<file path="config.mk">
export PLATFORM = ihp-sg13g2
export DESIGN_NAME = qspi_read_engine
export DESIGN_NICKNAME = d
export VERILOG_FILES = /design/src/rtl/qspi_pkg.sv /design/src/rtl/qspi_sck_gen.sv /design/src/rtl/qspi_read_engine.sv
export SDC_FILE = /design/constraint.sdc
export NUM_CORES = 1
export LEC_CHECK = 0
export BUFFER_PORTS_ARGS = -buffer_cell sg13g2_buf_2
export CAP_MARGIN = 20
export CORE_MARGIN = 20
export CORE_UTILIZATION = 60
export DETAILED_ROUTE_END_ITERATION = 6
export GPL_TIMING_DRIVEN = 0
export PLACE_DENSITY = 0.81
export SLEW_MARGIN = 5
export SYNTH_ARGS = -nofsm -noshare
export SYNTH_HDL_FRONTEND = slang
export SYNTH_SLANG_ARGS = --single-unit
</file>
<file path="constraint.sdc">
create_clock -name mclk -period 3.2 [get_ports mclk]
set_clock_uncertainty 0.15 [all_clocks]
set_input_delay 0.32 -clock mclk [delete_from_list [all_inputs] [get_ports mclk]]
set_output_delay 0.32 -clock mclk [all_outputs]
set_load 0.02 [all_outputs]
</file>
<file path="src/rtl/qspi_pkg.sv">
// qspi_pkg: shared opcode, output-enable patterns and state encoding for the quad-read flash master.
package qspi_pkg;
   localparam logic [7:0] QSPI_FAST_READ_QUAD = 8'h6B;
   localparam logic [3:0] IO_OE_IO0  = 4'b0001;
   localparam logic [3:0] IO_OE_NONE = 4'b0000;
   typedef enum logic [2:0] {IDLE, CMD, ADDR, DUMMY, DATA, GUARD} state_t;
endpackage

</file>
<file path="src/rtl/qspi_sck_gen.sv">
// qspi_sck_gen: SCK divider; tick strobes flag the mclk edge that starts a low phase (fall) or raises sck (rise).
module qspi_sck_gen #(
   parameter int CLK_DIV = 4
) (
   input  logic mclk,
   input  logic RESETn,
   input  logic run,
   input  logic pause,
   output logic sck,
   output logic fall_tick,
   output logic rise_tick
);
   localparam int CW = $clog2(CLK_DIV);
   localparam int H  = CLK_DIV / 2;
   logic [CW-1:0] cnt_q, cnt_d;
   logic          sck_q, sck_d, en;
   // pause is only honoured at the very start of a low phase so a clock is never stretched
   always_comb begin
      en        = run && !(pause && cnt_q == '0);
      cnt_d     = !run ? '0 : !en ? cnt_q : (cnt_q == CW'(CLK_DIV - 1)) ? '0 : cnt_q + 1'b1;
      sck_d     = cnt_d >= CW'(H);
      rise_tick = en && cnt_q == CW'(H - 1);
      fall_tick = en && cnt_q == CW'(CLK_DIV - 1);
   end
   always_ff @(posedge mclk or negedge RESETn)
      if (!RESETn) begin
         cnt_q <= '0;
         sck_q <= 1'b0;
      end else begin
         cnt_q <= cnt_d;
         sck_q <= sck_d;
      end
   assign sck = sck_q;
endmodule

</file>
<file path="src/rtl/qspi_read_engine.sv">
// qspi_read_engine: quad-output fast-read (0x6B) SPI flash master returning a valid/ready byte stream.
module qspi_read_engine
   import qspi_pkg::*;
#(
   parameter int CLK_DIV      = 4,
   parameter int DUMMY_CYCLES = 8,
   parameter int CS_HIGH_CYC  = 4
) (
   input  logic        mclk,
   input  logic        RESETn,
   input  logic        start,
   input  logic [23:0] addr,
   input  logic [15:0] len,
   output logic        busy,
   output logic        done,
   output logic [7:0]  out_data,
   output logic        out_valid,
   input  logic        out_ready,
   output logic        sck,
   output logic        cs_n,
   output logic [3:0]  io_out,
   output logic [3:0]  io_oe,
   input  logic [3:0]  io_in
);
   localparam int H  = CLK_DIV / 2;
   localparam int GW = $clog2(H + CS_HIGH_CYC + 1);
   state_t          state_q, state_d;
   logic [30:0]     sh_q, sh_d;
   logic [5:0]      bit_q, bit_d;
   logic [15:0]     bytes_q, bytes_d;
   logic [3:0]      hi_q, hi_d, io_out_q, io_out_d, io_oe_q, io_oe_d;
   logic [GW-1:0]   g_q, g_d;
   logic [7:0]      out_data_q, out_data_d;
   logic            cs_n_q, cs_n_d, busy_q, busy_d, done_q, done_d, out_valid_q, out_valid_d;
   logic            run, pause, fall_tick, rise_tick;
   assign run   = state_q != IDLE && state_q != GUARD;
   assign pause = state_q == DATA && !bit_q[0] && out_valid_q && !out_ready;
   qspi_sck_gen #(.CLK_DIV(CLK_DIV)) u_sck (
      .mclk(mclk), .RESETn(RESETn), .run(run), .pause(pause),
      .sck(sck), .fall_tick(fall_tick), .rise_tick(rise_tick)
   );
   always_comb begin
      state_d     = state_q;
      sh_d        = sh_q;
      bit_d       = bit_q;
      bytes_d     = bytes_q;
      hi_d        = hi_q;
      g_d         = g_q;
      cs_n_d      = cs_n_q;
      io_out_d    = io_out_q;
      io_oe_d     = io_oe_q;
      busy_d      = busy_q;
      done_d      = 1'b0;
      out_data_d  = out_data_q;
      out_valid_d = out_valid_q && !out_ready;
      case (state_q)
         IDLE: if (start) begin
            if (len == '0) done_d = 1'b1;
            else begin
               state_d  = CMD;
               sh_d     = {QSPI_FAST_READ_QUAD[6:0], addr};
               bytes_d  = len;
               bit_d    = '0;
               cs_n_d   = 1'b0;
               busy_d   = 1'b1;
               io_oe_d  = IO_OE_IO0;
               io_out_d = {3'b110, QSPI_FAST_READ_QUAD[7]};
            end
         end
         // opcode and address form one continuous MSB-first stream on IO0; WP/HOLD driven high
         CMD, ADDR: if (fall_tick) begin
            sh_d     = {sh_q[29:0], 1'b0};
            io_out_d = {3'b110, sh_q[30]};
            bit_d    = bit_q + 1'b1;
            if (state_q == CMD && bit_q == 6'd7) begin
               state_d = ADDR;
               bit_d   = '0;
            end
            if (state_q == ADDR && bit_q == 6'd23) begin
               state_d  = DUMMY;
               bit_d    = '0;
               io_out_d = '0;
               io_oe_d  = IO_OE_NONE;
            end
         end
         DUMMY: if (fall_tick) begin
            bit_d = bit_q + 1'b1;
            if (bit_q == 6'(DUMMY_CYCLES - 1)) begin
               state_d = DATA;
               bit_d   = '0;
            end
         end
         DATA: begin
            if (rise_tick) begin
               if (!bit_q[0]) hi_d = io_in;
               else begin
                  out_data_d  = {hi_q, io_in};
                  out_valid_d = 1'b1;
                  bytes_d     = bytes_q - 1'b1;
               end
            end
            if (fall_tick) begin
               bit_d = {5'b0, ~bit_q[0]};
               if (bit_q[0] && bytes_q == '0) begin
                  state_d = GUARD;
                  g_d     = '0;
               end
            end
         end
         // cs_n rises half an SCK period after the last fall, then stays high CS_HIGH_CYC cycles
         GUARD: begin
            g_d = (g_q == GW'(H + CS_HIGH_CYC - 1)) ? g_q : g_q + 1'b1;
            if (g_q == GW'(H - 1)) cs_n_d = 1'b1;
            if (g_q == GW'(H + CS_HIGH_CYC - 1) && !out_valid_d) begin
               state_d = IDLE;
               busy_d  = 1'b0;
               done_d  = 1'b1;
            end
         end
         default: state_d = IDLE;
      endcase
   end
   always_ff @(posedge mclk or negedge RESETn)
      if (!RESETn) begin
         state_q     <= IDLE;
         sh_q        <= '0;
         bit_q       <= '0;
         bytes_q     <= '0;
         hi_q        <= '0;
         g_q         <= '0;
         cs_n_q      <= 1'b1;
         io_out_q    <= '0;
         io_oe_q     <= '0;
         busy_q      <= 1'b0;
         done_q      <= 1'b0;
         out_data_q  <= '0;
         out_valid_q <= 1'b0;
      end else begin
         state_q     <= state_d;
         sh_q        <= sh_d;
         bit_q       <= bit_d;
         bytes_q     <= bytes_d;
         hi_q        <= hi_d;
         g_q         <= g_d;
         cs_n_q      <= cs_n_d;
         io_out_q    <= io_out_d;
         io_oe_q     <= io_oe_d;
         busy_q      <= busy_d;
         done_q      <= done_d;
         out_data_q  <= out_data_d;
         out_valid_q <= out_valid_d;
      end
   assign busy      = busy_q;
   assign done      = done_q;
   assign cs_n      = cs_n_q;
   assign io_out    = io_out_q;
   assign io_oe     = io_oe_q;
   assign out_data  = out_data_q;
   assign out_valid = out_valid_q;
endmodule

</file>
==> summary.txt, run 1 <==
Outcome
  • Status: finished with violations
  • Violated checks: fanout limit

Placement
  • Post-DP HPWL: 11.6 mm
  • Gpl congestion: 0.515
  • Port bufs: 64

Floorplan
  • Total die area: 24100 um2
  • Tap Cells: 0
  • IO Count: 69
  • Die height: 155 um
  • Die X: 155 um
  • Initial cell density of the core: 0.633
  • Rows: 29
  • Core Box Area: 12600 um2

Worst setup path
  • Crit path DAT: 1.90 ns
  • Largest fanout on the critical path: 8
  • Slowest CP cell: buf_1
  • CP cell instances: buf_2 -> buf_2 -> buf_1 -> nor2b_1 -> nand2b_1 -> buf_2 -> buf_1 -> buf_4 -> buf_1 -> a21oi_1 -> o21ai_1 -> o21ai_1
  • CP delay by family, top: buffers and inverters
  • Worst path buffer plus inverter count: 7
  • CP endpoint kind: flop
  • Startpoint class of the critical path: flop
  • Critical path class: reg2reg
  • Max stage delay on crit path: 0.19 ns
  • Required @ worst endpoint: 3.26 ns

Timing
  • Fin crit period: 1.83 ns
  • Fin. Hold Viols: 0
  • Post-route setup TNS: 0 ns
  • Setup-failing EPs final: 0
  • Worst Tran Pin Value: 0.282 ns
  • Worst rel slew slack: 0.888
  • Slew Limit Fails: 0
  • FMAX: 545 MHz
  • Max-fanout violation count: 1
  • Tcrit/Tclk final: 0.573
  • RSZ-0062 raised after global routing: false

Route
  • Routed vias: 3584
  • WL/cell: 27.0 um
  • Vias per inst: 6.47
  • Remaining DRCs: 0
  • Post-route ant nets: 0
  • Routed Wire Length: 14.9 mm
  • First-pass iteration count of the detailed router: 4
  • DRT iter0 DRCs: 184

CTS
  • Root Buffer Master: buf_4
  • Hold Buf Count CTS: 1
  • Cts repair resizes: 0
  • CTS sink cnt: 80
  • Max clock buf depth: 2
  • Num CTS Buffers: 17
  • CTS tree: built
  • Worst skew pair latency: 0.34 ns
  • Post-CTS setup buffer count: 0
  • CTS clk-pin slew, worst paths: 0.03 ns
  • H-tree Lvls: 4

Global routing
  • Initial antenna violation count: 0
  • GRT Total Usage: 0.0865
  • First-pass GRT wire length: 23.7 mm
  • Vias in the first global route: 3735
  • Overflow after GRT: 0
  • Largest net degree at the start of global routing: 17

Power and ir drop
  • Final Power: 3.59 mW
  • Worst vdd ir: 8.83 mV
  • Pwr per Cell Area: 390 nW/um2
  • P_leak: 276 nW

Synthesis
  • Cells after synthesis: 438
  • Synthesized flop and latch total: 80
  • Main synth FF type: dfrbpq_1
  • Area contributors post-synth: dfrbpq_1 (49%), mux2_1 (15%), o21ai_1 (4.3%)
  • Area leader, netlist: dfrbpq_1
  • Top cell type's share of synthesized area: 0.493
  • Mapped cell area: 7950 um2
  • Top post-synthesis cells by count: dfrbpq_1 (80), mux2_1 (64), o21ai_1 (38)
  • Yosys Warn Count: 1
  • Count leader, synth: dfrbpq_1
  • Seq/Total Area, Yosys: 0.493
  • Library cells used by synthesis: 36
  • Mean area per synthesized cell: 18.2 um2

Layout
  • Nets: 604
  • Ratio of cells with drive above 1 in the final layout: 0.209
  • Area growth from synthesis to layout: 15.5%
  • Antenna diodes: 0

Job
  • Max_cap viols: 0

Worst hold path
  • Worst min path class: in2reg
flip-flops by register name, summed over array words and instances (netlist names):
| signal | cells |
|---|---|
| busy | 1 |
| hi_q | 4 |
| out_valid | 1 |
| io_out | 2 |
| cs_n | 1 |
| bytes_q | 16 |
| io_oe | 1 |
| bit_q | 6 |
| u_sck.cnt_q | 2 |
| sh_q | 31 |
| state_q | 3 |
| done | 1 |
| out_data | 8 |
| g_q | 3 |
stage by stage:
| stage | cells | utilization | hold slack, ns | worst slack (ns) | area, um2 |
|---|---|---|---|---|---|
| 2_1_floorplan | 441 | - | 0.112 | 1.73 | 7980 |
| 3_3_place_gp | 505 | 0.680 | 0.121 | 1.48 | 8560 |
| 3_5_place_dp | 536 | 0.698 | 0.130 | 1.28 | 8780 |
| 4_1_cts | 554 | 0.731 | 0.0252 | 1.36 | 9190 |
| 5_1_grt | 554 | 0.731 | 0.0148 | 1.28 | 9190 |
| 6_report | 554 | 0.731 | 0.0363 | 1.37 | 9190 |
layer usage:
metal   routed length, um  global-route usage  up-vias
Metal1                  -                   -     1834
Metal2               7340               0.207     1651
Metal3               7060               0.145       99
Metal4                540            0.000576        0
Metal5                  0                   0        -
layout by cell type (no fill, tap or decap), types with 6 or more instances in the layout:
cell type / Yosys / final
and2_1: 15 / 15
buf_1: 18 / 49
buf_4: 5 / 6
nor2_1: 22 / 22
or2_1: 6 / 6
nand3_1: 12 / 12
nand2_1: 18 / 18
buf_8: 1 / 17
nand4_1: 9 / 9
dfrbpq_1: 80 / 80
nor4_2: 6 / 6
buf_2: 14 / 78
inv_1: 26 / 26
o21ai_1: 38 / 38
a21o_1: 13 / 13
nor3_1: 10 / 10
a22oi_1: 16 / 16
a21oi_1: 22 / 22
mux2_1: 64 / 64
final cells by class:
class / instances / area, um2
timing repair buffer: 96 / 822
tie: 4 / 29.0
buffer: 40 / 445
sequential: 80 / 3920
multi-input combinational: 290 / 3430
clock buffer: 17 / 392
fill: 556 / 3390
inverter: 27 / 149
worst paths after layout:
check / startpoint / to / slack [ns] / cells past startpoint
max: state_q[1] / bytes_q[7] / 1.37 / 12
min: io_in[1] / out_data[1] / 0.04 / 2
max reg2reg: state_q[1] / bytes_q[7] / 1.37 / 12
min reg2reg: sh_q[27] / sh_q[28] / 0.14 / 2
max in group asynchronous: RESETn / bytes_q[13] / 2.20 / 4
min in group asynchronous: RESETn / state_q[1] / 0.32 / 3
where the power goes:
part	total [mW]	switching [mW]	internal, mW
Clock	0.629	0.253	0.377
Combinational	0.961	0.425	0.536
Sequential	2.00	0.143	1.85
Total	3.59	0.821	2.76
logic make-up (layout without fill, tap and decap cells):
kind of cell | count (synthesis) | in the layout | share of synthesized area
simple gates | 126 | 126 | 0.154
compound gates | 95 | 95 | 0.122
flops | 80 | 80 | 0.493
buf+inv | 67 | 180 | 0.0746
mux | 65 | 65 | 0.149
xor+xnor | 4 | 4 | 0.00730
other cells | 1 | 4 | 0.000912
Note: power is estimated with default switching activity, not from simulation.
==> run 2, diff against run 1 <==
- CORE_UTILIZATION: 60 -> 58
- PLACE_DENSITY: 0.81 -> 0.79
- clock period: 3.2 -> 1.7 ns (I/O delays scaled with it)
==> run 2 against run 1 <==
  * The run still ends with fanout limit unresolved
  * Flip-flop and latch count did not move
  * Fmax rose by 13%
  * Largest power group unchanged
  * Global-route usage rose by 1.1 points
  * Critical path depth fell by 2
  * Utilization rose by 2.5 points
  * Highest routed layer is now Metal5
  * Die area rose by 2.6%
  * Critical path type unchanged
  * Combinational power rose by 100%
  * Clock-buffer cell count did not move
  * Largest cell class unchanged
==> summary.txt, run 2 (synthesis results as in run 1) <==
CTS
  • CTS sink cnt: 80
  • Worst skew pair latency: 0.33 ns
  • H-tree Lvls: 4
  • CTS tree: built
  • CTS clk-pin slew, worst paths: 0.03 ns
  • Max clock buf depth: 2
  • Root Buffer Master: buf_4
  • Num CTS Buffers: 17

Worst setup path
  • Largest fanout on the critical path: 8
  • Startpoint class of the critical path: flop
  • Max stage delay on crit path: 0.20 ns
  • CP cell instances: buf_4 -> buf_2 -> nor2_2 -> and2_1 -> a22oi_1 -> nor2_2 -> buf_8 -> buf_16 -> buf_2 -> mux2_1
  • Required @ worst endpoint: 1.76 ns
  • Critical path class: reg2reg
  • Critical Path Source: state_q[0]
  • Slowest CP cell: mux2_1
  • CP endpoint kind: flop
  • Crit path DAT: 1.68 ns
  • R2r startpoint: state_q[0]

Floorplan
  • Total die area: 24700 um2
  • Die X: 157 um
  • Core Box Area: 13200 um2
  • Rows: 30
  • Tap Cells: 0
  • Initial cell density of the core: 0.601
  • Die height: 157 um
  • IO Count: 69

Route
  • DRT iter0 DRCs: 244
  • Post-route ant nets: 0
  • Vias per inst: 6.39
  • First-pass iteration count of the detailed router: 4
  • Routed vias: 3863
  • WL/cell: 28.5 um
  • Remaining DRCs: 0
  • Routed Wire Length: 17.2 mm

Power and ir drop
  • Clock network power share: 0.172
  • Seq pwr share: 0.546
  • P_leak: 291 nW
  • Cell internal pwr: 5.28 mW
  • Comb pwr share: 0.282
  • Worst vdd ir: 14.7 mV
  • Sw Share: 0.238
  • Pwr per Cell Area: 694 nW/um2
  • P_sw: 1.65 mW

Outcome
  • Status: finished with violations
  • Violated checks: fanout limit

Layout
  • Max FFs per register: 31
  • Area growth from synthesis to layout: 25.6%
  • Antenna diodes: 0
  • Layout fillers: 515
  • Fin cells: 605
  • Ratio of cells with drive above 1 in the final layout: 0.210
  • Most common cell after layout, fill and taps aside: buf_2
  • Largest Register: sh_q
  • Nets: 655
  • Most frequent cells in the layout: buf_2 (88), dfrbpq_1 (80), mux2_1 (64)

Global routing
  • Vias in the first global route: 3927
  • First-pass GRT wire length: 26.9 mm
  • Overflow after GRT: 0
  • GRT Total Usage: 0.0971
  • Largest net degree at the start of global routing: 17
  • Initial antenna violation count: 0

Timing
  • Setup-failing EPs final: 0
  • FMAX: 617 MHz
  • Post-route setup TNS: 0 ns
  • Fin. Hold Viols: 0
  • Max-fanout violation count: 1
  • Worst Tran Pin Value: 0.328 ns
  • Worst rel slew slack: 0.869
  • Fin crit period: 1.62 ns
  • Tcrit/Tclk final: 0.953
  • Slew Limit Fails: 0

Placement
  • Placed cell count: 535
  • Port bufs: 64
  • Post-DP HPWL: 11.9 mm
  • Gpl congestion: 0.522

Job
  • Max_cap viols: 0

Worst hold path
  • Worst min path class: in2async
-- run 2: cell count changes in the layout (fill, tap and decap cells not counted), sizes merged --
cell	delta
dlygate4sd3	+45
buf	+6
-- run 2: area by class of cell --
| cell class | instances | area [um2] | area share |
|---|---|---|---|
| inverter | 27 | 149 | 0.0149 |
| sequential | 80 | 3920 | 0.392 |
| timing repair buffer | 147 | 1620 | 0.162 |
| clock buffer | 17 | 392 | 0.0392 |
| multi-input combinational | 290 | 3440 | 0.344 |
| tie | 4 | 29.0 | 0.00291 |
| buffer | 40 | 445 | 0.0445 |
-- run 2: metrics by stage --
| step | total power, mW | hold slack (ns) | setup WS (ns) | cell area, um2 | utilization |
|---|---|---|---|---|---|
| 6_report | 6.93 | 0.0301 | 0.0806 | 9990 | 0.755 |
| 3_5_place_dp | 5.58 | 0.129 | -0.158 | 8770 | 0.663 |
| 4_1_cts | 6.85 | 0.0301 | 0.00506 | 9930 | 0.751 |
| 5_1_grt | 7.23 | 0.0343 | -0.00282 | 9990 | 0.755 |
| 3_3_place_gp | 5.45 | 0.123 | 0.135 | 8560 | 0.647 |
| 2_1_floorplan | 5.11 | 0.112 | 0.297 | 7980 | - |
-- run 2: timing repair --
action / CTS / global route
hold buffers: 46 / 0
endpoints found under the setup margin: 24 / 33
setup buffers: 0 / 7
gates resized for setup: 6 / 5
hold endpoints to repair: 50 / 0
pin swaps: 0 / 2
-- run 2: worst paths after layout --
check	to	slack, ns	cells past startpoint
min reg2reg	sh_q[28]	0.14	2
max reg2reg	sh_q[12]	0.08	10
max	sh_q[12]	0.08	10
min	u_sck.cnt_q[1]	0.03	2
max in group asynchronous	bytes_q[13]	0.78	4
min in group mclk	sh_q[28]	0.14	2
-- run 2: power groups by stage --
stage | clock, mW | combinational, mW | sequential (mW)
2_1_floorplan | 0 | 1.38 | 3.73
5_1_grt | 1.28 | 2.12 | 3.83
6_report | 1.19 | 1.95 | 3.79
3_5_place_dp | 0 | 1.80 | 3.78
4_1_cts | 1.20 | 1.89 | 3.76
3_3_place_gp | 0 | 1.70 | 3.75
-- run 2: metal layers --
metal	GRT usage	wire (um)	share of wire	vias up
Metal1	-	-	-	1934
Metal2	0.261	9210	0.53	1801
Metal3	0.137	7180	0.42	126
Metal4	0.00620	840	0.049	2
Metal5	0	3	0.00017	-
-- run 2: critical path: cells and delay by family, from the launching register on --
kind / cells / cell delay [ns]
AO/OA/AOI/OAI: 1 / 0.12
multiplexers: 1 / 0.20
buffers and inverters: 5 / 0.53
AND/OR/NAND/NOR: 3 / 0.33
flip-flops: 1 / 0.17
